## src/rtl/fifo16_ram_ctrl.sv

```systemverilog
// -----------------------------------------------------------------------------
// fifo16_ram_ctrl
//
// Controller for a 16-deep FIFO built from WIDTH parallel 16x1 single-port
// distributed RAM slices. There is one shared address, a synchronous write and
// an asynchronous read. The block keeps the read/write pointers and the fill
// count, and it arbitrates the single RAM address between writes and refills.
// Read data is registered into a show-ahead output stage. Total capacity is
// 17 words: 16 in the RAM and 1 in the output register.
//
// Ports:
//   CLK     clock; all registers and the slice write use the rising edge
//   CLR     asynchronous, active-high reset (RAM contents are not cleared)
//   WR_EN   push request from the producer
//   DIN     push data
//   WR_RDY  a push is accepted this cycle when WR_EN=1
//   RD_EN   pop request from the consumer (ignored while EMPTY)
//   DOUT    head-of-FIFO data, registered
//   EMPTY   DOUT is not valid
//   COUNT   total entries held, 0..17
//   RAM_A   shared address to all slices
//   RAM_WE  slice write enable
//   RAM_D   slice write data (always DIN)
//   RAM_O   slice asynchronous read data
// -----------------------------------------------------------------------------
module fifo16_ram_ctrl #(
  parameter int WIDTH = 8
) (
  input  logic             CLK,
  input  logic             CLR,
  input  logic             WR_EN,
  input  logic [WIDTH-1:0] DIN,
  output logic             WR_RDY,
  input  logic             RD_EN,
  output logic [WIDTH-1:0] DOUT,
  output logic             EMPTY,
  output logic [4:0]       COUNT,
  output logic [3:0]       RAM_A,
  output logic             RAM_WE,
  output logic [WIDTH-1:0] RAM_D,
  input  logic [WIDTH-1:0] RAM_O
);

  // The single RAM address allows one of these actions per cycle.
  typedef enum logic [1:0] {
    ACT_IDLE,
    ACT_BYPASS,
    ACT_WRITE,
    ACT_REFILL
  } action_e;

  logic [3:0]       wptr, wptr_nxt;
  logic [3:0]       rptr, rptr_nxt;
  logic [4:0]       mcount, mcount_nxt;
  logic             dvalid, dvalid_nxt;
  logic [WIDTH-1:0] dreg, dreg_nxt;

  logic    refill_req;
  logic    push;
  logic    pop;
  logic    mem_empty;
  action_e action;

  assign mem_empty = (mcount == 5'd0);

  // Output flags come from registers only, so WR_RDY and EMPTY never depend
  // combinationally on WR_EN or RD_EN.
  assign refill_req = !mem_empty && !dvalid;
  assign WR_RDY     = !CLR && (mcount != 5'd16) && !refill_req;
  assign EMPTY      = !dvalid;
  assign DOUT       = dreg;
  assign COUNT      = mcount + {4'd0, dvalid};
  assign RAM_D      = DIN;

  assign push = WR_EN && WR_RDY;
  assign pop  = RD_EN && dvalid;

  // Action select, in priority order. A push always wins the RAM address; a
  // pending refill is served on the following cycle because refill_req then
  // drops WR_RDY.
  always_comb begin
    if (push && mem_empty && (!dvalid || pop)) begin
      action = ACT_BYPASS;
    end else if (push) begin
      action = ACT_WRITE;
    end else if (!mem_empty && (!dvalid || pop)) begin
      action = ACT_REFILL;
    end else begin
      action = ACT_IDLE;
    end
  end

  // NOTE: every signal written here gets a default first; a missing branch
  // would otherwise hold its old value and infer a latch.
  always_comb begin
    wptr_nxt   = wptr;
    rptr_nxt   = rptr;
    mcount_nxt = mcount;
    dvalid_nxt = dvalid;
    dreg_nxt   = dreg;
    RAM_A      = rptr;
    RAM_WE     = 1'b0;

    unique case (action)
      ACT_BYPASS: begin
        // Empty RAM: the pushed word goes straight into the output register.
        RAM_A      = wptr;
        dreg_nxt   = DIN;
        dvalid_nxt = 1'b1;
      end
      ACT_WRITE: begin
        RAM_A      = wptr;
        RAM_WE     = 1'b1;
        wptr_nxt   = wptr + 4'd1;
        mcount_nxt = mcount + 5'd1;
        // The address is busy with the write, so a popped head cannot be
        // replaced this cycle.
        if (pop) dvalid_nxt = 1'b0;
      end
      ACT_REFILL: begin
        dreg_nxt   = RAM_O;
        dvalid_nxt = 1'b1;
        rptr_nxt   = rptr + 4'd1;
        mcount_nxt = mcount - 5'd1;
      end
      default: begin
        if (pop) dvalid_nxt = 1'b0;
      end
    endcase
  end

  // NOTE: state registers use non-blocking assignments so every register
  // samples the pre-edge values regardless of statement order.
  // NOTE: only the control state is reset; the RAM slices keep their
  // contents, which is harmless because the pointers and count restart.
  always_ff @(posedge CLK or posedge CLR) begin
    if (CLR) begin
      wptr   <= 4'd0;
      rptr   <= 4'd0;
      mcount <= 5'd0;
      dvalid <= 1'b0;
      dreg   <= '0;
    end else begin
      wptr   <= wptr_nxt;
      rptr   <= rptr_nxt;
      mcount <= mcount_nxt;
      dvalid <= dvalid_nxt;
      dreg   <= dreg_nxt;
    end
  end

endmodule
```

## config.mk

```make
export PLATFORM = asap7
export DESIGN_NAME = fifo16_ram_ctrl
export DESIGN_NICKNAME = d
export VERILOG_FILES = /design/src/rtl/fifo16_ram_ctrl.sv
export SDC_FILE = /design/constraint.sdc
export NUM_CORES = 1
export LEC_CHECK = 0
export ABC_AREA = 1
export BUFFER_PORTS_ARGS = -buffer_cell BUFx2_ASAP7_75t_R
export CAP_MARGIN = 20
export CORE_MARGIN = 1.5
export CORE_UTILIZATION = 34
export CORNER = BC
export DETAILED_ROUTE_END_ITERATION = 7
export SYNTH_ARGS = -nofsm -noshare
export SYNTH_HDL_FRONTEND = slang
export SYNTH_SLANG_ARGS = --single-unit
```

## constraint.sdc

```tcl
# times in ps, capacitances in fF
create_clock -name CLK -period 1010 [get_ports CLK]
set_input_delay 202 -clock CLK [delete_from_list [all_inputs] [get_ports CLK]]
set_output_delay 202 -clock CLK [all_outputs]
set_load 1 [all_outputs]
```

==> results.cfg, run 1 <==
[layout]
syn2layout_area_growth_pct = 21.80
nets = 255
antenna_cells = 0
fillCellCount = 390
drive_above_1_share_pct = 34.05
stdcell_area_sq_um = 29.25
fin_util_pct = 43.14

[pwr]
swShare_pct = 43.25
power_leakage_nw = 14.19
seqPwrFrac_pct = 30.7
comb_power_share_pct = 63.4
p_switching_mw = 0.1122
powerDensity_mw_per_mm2 = 8874
clockPowerShare_pct = 5.9
ir_drop_uv = 1471
intPower_mw = 0.1473

[timing]
hold_violations = 0
finClkSkew_ps = 3.176
worstMarginPinSlew_ps = 188.2
rsz0062_at_grt = false
fin_crit_sh_pct = 53.37
relSlewSlack_pct = 41.20
tns_ps = 0
holdWs_ps = 53.19
min_period_ps = 539.0
slew_viol_final = 0
max_freq_mhz = 1855
finalSetupViolations = 0

[worst_setup_path]
path_buf_inv = 4
worst-r2r-setup-slack_ps = 616
crit_arrival_ps = 562
critPathKind = in -> reg
max_stage_delay_ps = 86
worst-path-max-fanout = 23
reg2reg_from = mcount[0]$_DFFE_PP0P_
reg2reg_depth = 12
rr_endpoint = mcount[3]$_DFFE_PP0P_
crit_slowest_cell = OAI21x1
end_kind = flop
cp-start-kind = input pin
path_cells = BUFx2, INVx1, OAI21x1, OAI21x1, FAx1, INVx1, FAx1, INVx1, XOR2x2, OAI21x1, NAND2x2
worstPathRequired_ps = 1033
crit_family = compound AO/OA/AOI/OAI gates

[route]
detail-route-antenna-nets = 0
via_per_inst = 5.373
wire_per_inst_um = 1.524
totalWireLength_um = 445
drtIter0Drc = 34
drc = 0
drt_first_pass_iters = 2
dr_total_vias = 1569

[status]
status = completed

[min_path]
hold_class = reg -> reg
min_path_cells = 3
hold_end = DOUT[2]$_DFFE_PP0P_
hold_start = DOUT[2]$_DFFE_PP0P_

[synth]
yosysSeqAreaShare_pct = 34.73
synthFlopType = DFFASRHQNx1
synth.top_cell.area_share_pct = 34.73
synthesis.area_sq_um = 24.01
ys_async_sr_fraction_pct = 100.0
ys_seq_elements = 22
syn_inst = 173
synth_most_common_cell = INVx1
synth_area_leaders = DFFASRHQNx1, XOR2x2, NOR2x1
synth_top_cell_by_area = DFFASRHQNx1
synth_area_per_cell_sq_um = 0.1388
synthTopCellsByCount = INVx1, NOR2x1, DFFASRHQNx1
synth.distinct_cells = 21
synth_warnings = 1

[clocking]
cts_hold_buf = 0
cts_resized = 0
cts_sinks = 22
cts_setup_buffers = 0
path_clk_slew_ps = 29
root_buffer = BUFx2
cts_tree = done
clock_path_buffers = 2
insertion_delay_ps = 36
cts_made_buffers = 3
h-tree-depth = 1

[global_route]
grt_overflow = 0
grt_max_degree = 24
grt.total_usage_pct = 4.227
grt_pass1_vias = 1540
grt_pass1_wl_um = 740

[floorplanning]
pin_count = 48
die_y_um = 11.40
start_util_pct = 35.42
die_x_um = 11.40
die_area_sq_um = 130.1
core_area_sq_um = 67.80
rows = 30

[placed_design]
place_area_sq_um = 28.96
place_congestion = 0.4923
portBuffers = 47
place_hpwl_um = 367.5

[flow_run]
timing.max_cap.violations = 0
==> worst reg2reg max path, delay by kind of cell, from the launching register on <==
| kind | cells | stage delay [ps] |
|---|---|---|
| xor gates and xnor gates | 1 | 30 |
| buffers and inverters | 3 | 61 |
| DFF | 1 | 68 |
| AOI/OAI and AO/OA | 4 | 123 |
| adders and majority gates | 2 | 61 |
| and+or+nand+nor | 2 | 39 |
==> through the flow <==
step / total power [mW] / instances / setup slack [ps]
detailed placement: 0.2476 / 288 / 427.0
global placement: 0.2462 / 288 / 433.5
floorplan: 0.2165 / 194 / 515.4
finish: 0.2595 / 292 / 471.0
CTS: 0.2623 / 292 / 464.8
global route: 0.2711 / 292 / 451.4
==> worst max-delay path by stage <==
| stage | slack (ps) | endpoint | from | depth (start not counted) |
|---|---|---|---|---|
| after floorplan | 515 | mcount[3]$_DFFE_PP0P_ | CLR | 12 |
| after global placement | 433 | mcount[3]$_DFFE_PP0P_ | CLR | 11 |
| after detailed placement | 427 | mcount[3]$_DFFE_PP0P_ | CLR | 11 |
| after CTS | 465 | mcount[3]$_DFFE_PP0P_ | CLR | 11 |
| after global routing | 451 | mcount[3]$_DFFE_PP0P_ | CLR | 11 |
| final | 471 | mcount[3]$_DFFE_PP0P_ | CLR | 11 |
==> metal layers <==
layer,GRT usage [%],up-vias,wire length (um)
M5,1.480,0,20
M2,9.196,851,175
M3,8.454,71,221
M4,1.405,25,26
M6,0,0,0
M1,-,622,-
M7,0,-,0
==> flip-flops by register name (all words and copies together) (netlist names) <==
name and flops:
DOUT 8, mcount 5, rptr 4, wptr 4, dvalid 1
==> power groups by stage <==
stage / combinational, mW / clock, mW / sequential [mW]
after floorplan: 0.139 / 0 / 0.0772
after global placement: 0.165 / 0 / 0.0811
after detailed placement: 0.167 / 0 / 0.0811
after CTS: 0.167 / 0.0156 / 0.0799
after global routing: 0.174 / 0.0164 / 0.0809
final: 0.165 / 0.0152 / 0.0797
==> cell type report <==
cell class | instances | area, sq um | share of cell area (%)
multi-input combinational | 112 | 13.38 | 45.76
sequential | 22 | 8.340 | 28.51
tie | 22 | 0.9623 | 3.290
clock buffer | 3 | 0.2187 | 0.7478
clock inverter | 1 | 0.07290 | 0.2493
inverter | 25 | 1.094 | 3.739
tap | 60 | 1.750 | 5.982
timing repair buffer | 47 | 3.426 | 11.71
==> placed cells by master, fill, tap and decap left out <==
cell / instances
AND2x2: 3
INVx1: 25
NOR2x2: 3
OR3x1: 2
NAND2x2: 6
DFFASRHQNx1: 22
INVx3: 1
TIEHIx1: 22
XOR2x2: 16
AND3x1: 1
BUFx2: 50
NOR2x1: 23
NOR3x1: 2
NAND2x1: 8
OAI21x1: 15
AO21x1: 9
FAx1: 2
AOI21x1: 12
NAND3x1: 10
==> cells by family (layout without fill, tap and decap cells) <==
group	after synthesis	in the layout	share of synthesized area [%]
compound gates	36	36	16.39
xor+xnor	16	16	10.69
fa+ha+maj	2	2	1.700
buf+inv	38	76	9.350
flops	22	22	34.73
other cells	1	22	0.1821
simple gates	58	58	26.96
No activity file was read; power rests on OpenSTA's default activity.
==> run 2, diff against run 1 <==
==> constraint.sdc (replaced) <==
# times in ps, capacitances in fF
create_clock -name CLK -period 530 [get_ports CLK]
set_input_delay 106 -clock CLK [delete_from_list [all_inputs] [get_ports CLK]]
set_output_delay 106 -clock CLK [all_outputs]
set_load 1 [all_outputs]
==> run 2 against run 1 <==
Worst hold slack worse by 0.36 ps; critical path type is now reg -> out; flip-flop and latch count did not move; clock power is 71% higher; largest power group unchanged; critical path depth is 4 lower; final cell count is 0.34% higher; utilization rose by 0.15 points; worst setup slack worse by 310 ps.
==> results.cfg, run 2 (synthesis gave the netlist of run 1 again) <==
[status]
status = completed

[global_route]
grt.total_usage_pct = 4.118
grt_pass1_vias = 1527
grt_max_degree = 24
grt_pass1_wl_um = 717
grt_overflow = 0

[pwr]
ir_drop_uv = 2625
powerDensity_mw_per_mm2 = 16650
power_leakage_nw = 14.28

[clocking]
h-tree-depth = 1
cts_sinks = 22
cts_tree = done
cts_hold_buf = 0
insertion_delay_ps = 35
cts_made_buffers = 3
cts_setup_buffers = 0
path_clk_slew_ps = 27
cts_resized = 0
clock_path_buffers = 2
root_buffer = BUFx2

[floorplanning]
die_x_um = 11.40
die_area_sq_um = 130.1
start_util_pct = 35.42
pin_count = 48
core_area_sq_um = 67.80
die_y_um = 11.40
rows = 30

[timing]
finalSetupViolations = 0
max_freq_mhz = 2734
fin_crit_sh_pct = 69.01
worstMarginPinSlew_ps = 97.25
tns_ps = 0
min_period_ps = 365.7
fin_ws_ps = 164.3
slew_viol_final = 0
relSlewSlack_pct = 69.61
rsz0062_at_grt = false
hold_violations = 0
finClkSkew_ps = 3.548

[layout]
fillCellCount = 388
nets = 257
antenna_cells = 0
largest_reg_flops = 8
syn2layout_area_growth_pct = 22.22
drive_above_1_share_pct = 34.33
layout_commonest_cell = BUFx2
layout_common_cells = BUFx2, INVx1, NOR2x1

[route]
drt_first_pass_iters = 3
detail-route-antenna-nets = 0
routed-wl-m3_um = 204
wire_per_inst_um = 1.468
drc = 0
wl_m2_um = 167
drtIter0Drc = 19
dr_wl_m4_um = 40
via_per_inst = 5.300
dr_total_vias = 1553
totalWireLength_um = 430

[placed_design]
portBuffers = 47
place_hpwl_um = 357
place_congestion = 0.5138
dpl_worst_slack_ps = 171.5

[worst_setup_path]
crit_arrival_ps = 260
cp-start-kind = flop
worst-path-max-fanout = 14
end_kind = output port
reg2reg_depth = 9
worstPathRequired_ps = 424
critPathKind = reg -> out

[min_path]
min_path_cells = 3
hold_class = reg -> reg

[flow_run]
timing.max_cap.violations = 0
-- run 2: metal layers --
layer	share of wire [%]	GRT usage, %	up-vias
M1	-	-	625
M2	39	8.664	834
M3	47	7.927	69
M4	9.3	2.301	25
M5	4.4	1.233	0
M6	0	0	0
M7	0	0	-
-- run 2: final cells by class --
| type | instances | area [sq um] | share of cell area [%] |
|---|---|---|---|
| Sequential cell | 22 | 8.340 | 28.42 |
| Multi-Input combinational cell | 112 | 13.38 | 45.60 |
| Tie cell | 22 | 0.9623 | 3.279 |
| Timing Repair Buffer | 49 | 3.601 | 12.27 |
| Inverter | 25 | 1.094 | 3.726 |
| Tap cell | 60 | 1.750 | 5.961 |
| Clock buffer | 3 | 0.2187 | 0.7452 |
-- run 2: report_power, final --
group          internal, mW  total, mW  leakage (nW)  switching (mW)
clock network       0.00778     0.0260         0.130          0.0183
registers             0.113      0.151          2.61          0.0378
logic                 0.156      0.311          11.5           0.155
total                 0.277      0.489          14.3           0.211
-- run 2: metrics by stage --
step	area, sq um	instances	utilization, %	hold WS (ps)	power [mW]
4_1_cts	29.35	293	43.29	53.43	0.4949
2_1_floorplan	24.93	194	-	49.90	0.4125
3_5_place_dp	29.13	290	42.97	52.57	0.4692
5_1_grt	29.35	293	43.29	55.31	0.5100
3_3_place_gp	29.13	290	42.97	53.17	0.4682
6_report	29.35	293	43.29	52.83	0.4886
-- run 2: final timing paths --
check	startpoint	endpoint	slack [ps]
min in group asynchronous	CLR	mcount[4]$_DFFE_PP0P_	90
worst max-delay path	mcount[2]$_DFFE_PP0P_	RAM_WE	164
worst max register to register	mcount[0]$_DFFE_PP0P_	rptr[3]$_DFFE_PP0P_	221
worst min register to register	DOUT[3]$_DFFE_PP0P_	DOUT[3]$_DFFE_PP0P_	53
worst min-delay path	DOUT[3]$_DFFE_PP0P_	DOUT[3]$_DFFE_PP0P_	53
max in group asynchronous	CLR	DOUT[6]$_DFFE_PP0P_	421
-- run 2: worst max-delay path, cell delays in order, from the launching register on --
cell and delay, ps:
DFFASRHQNx1 71, NAND2x2 27, NOR2x2 14, NAND2x2 11, AOI21x1 18, NAND2x2 35, NOR2x2 25, BUFx2 21
==> run 3, diff against run 2 <==
==> constraint.sdc (replaced) <==
# times in ps, capacitances in fF
create_clock -name CLK -period 290 [get_ports CLK]
set_input_delay 58 -clock CLK [delete_from_list [all_inputs] [get_ports CLK]]
set_output_delay 58 -clock CLK [all_outputs]
set_load 1 [all_outputs]
==> run 3 against run 2 <==
Die area unchanged; combinational power increased by 110%; final cell count increased by 6.1%; worst setup slack got worse by 150 ps; global-route usage increased by 0.31 points; critical endpoint is now RAM_A[3]; largest cell class unchanged; highest routed layer unchanged.
==> results.cfg, run 3 (synthesis gave the netlist of run 1 again) <==
[status]
status = completed

[min_path]
hold_class = in -> reg
hold_start = RAM_O[7]
min_path_cells = 3
hold_end = DOUT[7]$_DFFE_PP0P_

[global_route]
grtUsagem2_pct = 9.695
grt_pass1_wl_um = 775
busiest_layer = M2
grt_overflow = 0
grt_max_degree = 23
grt_pass1_vias = 1619
grt.total_usage_pct = 4.428
grtUsagem3_pct = 8.316
m4_usage_pct = 2.032

[flow_run]
timing.max_cap.violations = 0

[route]
via_per_inst = 5.341
dr_total_vias = 1661
wire_per_inst_um = 1.463
dr_wl_m4_um = 43
wl_m2_um = 174
routed-wl-m3_um = 216
drt_first_pass_iters = 4
detail-route-antenna-nets = 0
drc = 0
drtIter0Drc = 15
totalWireLength_um = 455

[clocking]
cts_made_buffers = 3
cts_sinks = 22
insertion_delay_ps = 35
clock_path_buffers = 2
h-tree-depth = 1
path_clk_slew_ps = 28
cts_tree = done
root_buffer = BUFx2

[pwr]
power_leakage_nw = 15.71
ir_drop_uv = 5502
powerDensity_mw_per_mm2 = 31110
p_total_mw = 0.9663

[floorplanning]
pin_count = 48
core_area_sq_um = 67.80
die_y_um = 11.40
rows = 30
die_x_um = 11.40
die_area_sq_um = 130.1
start_util_pct = 35.42

[worst_setup_path]
path_buf_inv = 2
cp-start-kind = flop
worst-r2r-setup-slack_ps = 16
rr_endpoint = mcount[3]$_DFFE_PP0P_
max_stage_delay_ps = 55
path_cells = NAND2x2, NOR2x2, NAND2x2, AOI21x1, NAND2x2, BUFx4f, OAI21x1, BUFx2
critPathKind = reg -> out
end_kind = output port
reg2reg_depth = 11
crit_family = simple AND/OR/NAND/NOR gates
crit_slowest_cell = DFFASRHQNx1
startpoint = mcount[2]$_DFFE_PP0P_
cpMostUsedCell = NAND2x2
worst-path-max-fanout = 6
reg2reg_from = mcount[2]$_DFFE_PP0P_
crit_arrival_ps = 221
worstPathRequired_ps = 232

[placed_design]
dpl_worst_slack_ps = 5.349
dp_cells = 296
place_hpwl_um = 360.4
portBuffers = 47
place_congestion = 0.5315

[timing]
holdWs_ps = 32.28
fin_crit_sh_pct = 96.17
fin_ws_ps = 11.10
finClkSkew_ps = 2.621
hold_violations = 0
rsz0062_at_grt = false
worstMarginPinSlew_ps = 76.40
max_freq_mhz = 3585
finalSetupViolations = 0
relSlewSlack_pct = 76.12
slew_viol_final = 0
min_period_ps = 278.9
tns_ps = 0

[layout]
syn2layout_area_growth_pct = 29.33
layout_common_cells = BUFx2, INVx1, NOR2x1
fillCellCount = 379
antenna_cells = 0
regArea_sq_um = 8.340
layout_commonest_cell = BUFx2
multi_input_area_sq_um = 13.47
layout.cells.non_filler = 311
nets = 274
drive_above_1_share_pct = 39.04
largest_reg_flops = 8
==> run 3: changes by cell type in the layout (fill, tap and decap cells not counted) <==
cell | previous run | this run
BUFx3 | 2 | 17
BUFx4f | 0 | 1
BUFx8 | 0 | 1
INVx1 | 25 | 24
INVx2 | 0 | 1
NAND2x1 | 8 | 9
==> run 3: how the worst max path moves through the flow <==
stage                                       end  slack, ps  cells after the start
after floorplan           mcount[3]$_DFFE_PP0P_        -21                     13
after global placement    mcount[3]$_DFFE_PP0P_          8                     10
after detailed placement  mcount[3]$_DFFE_PP0P_          5                     10
after CTS                              RAM_A[3]          1                      8
after global routing                   RAM_A[1]        0.3                      8
final                                  RAM_A[3]         11                      8
==> run 3: final cells by class <==
| cell class | count | share of cell area (%) |
|---|---|---|
| well taps | 60 | 5.634 |
| tie cells | 22 | 3.099 |
| flip-flops and latches | 22 | 26.85 |
| inverters | 25 | 3.568 |
| clock buffers | 4 | 1.268 |
| repair buffers | 65 | 16.20 |
| multi-input cells | 113 | 43.38 |
==> run 3: report_power, final <==
part           internal, mW  switching [mW]  leakage, nW
Combinational         0.327           0.321         12.8
Clock                0.0297          0.0360        0.283
Sequential            0.207          0.0453         2.61
Total                 0.564           0.402         15.7
==> run 3: timing repair <==
item	4_1_cts	5_1_grt
endpoints found under the setup margin	4	6
cloned	0	1
setup buffers	3	7
pin swaps	1	4
hold buffers	0	0
gates resized for setup	0	1
==> run 3: tightest hold or removal path, cell delays in order <==
cell and delay (ps):
BUFx2 11, NOR2x1 8, OAI21x1 6
==> run 3: through the flow <==
step,utilization [%],cell area [sq um]
2_1_floorplan,-,25.15
3_3_place_gp,43.76,29.67
3_5_place_dp,43.76,29.67
4_1_cts,44.73,30.33
5_1_grt,45.81,31.06
6_report,45.81,31.06
==> run 3: metal layers <==
layer / share of wire (%) / vias to the layer above
M7: 0 / -
M6: 0 / 0
M5: 4.6 / 0
M4: 9.5 / 29
M3: 47 / 92
M2: 38 / 879
M1: - / 661
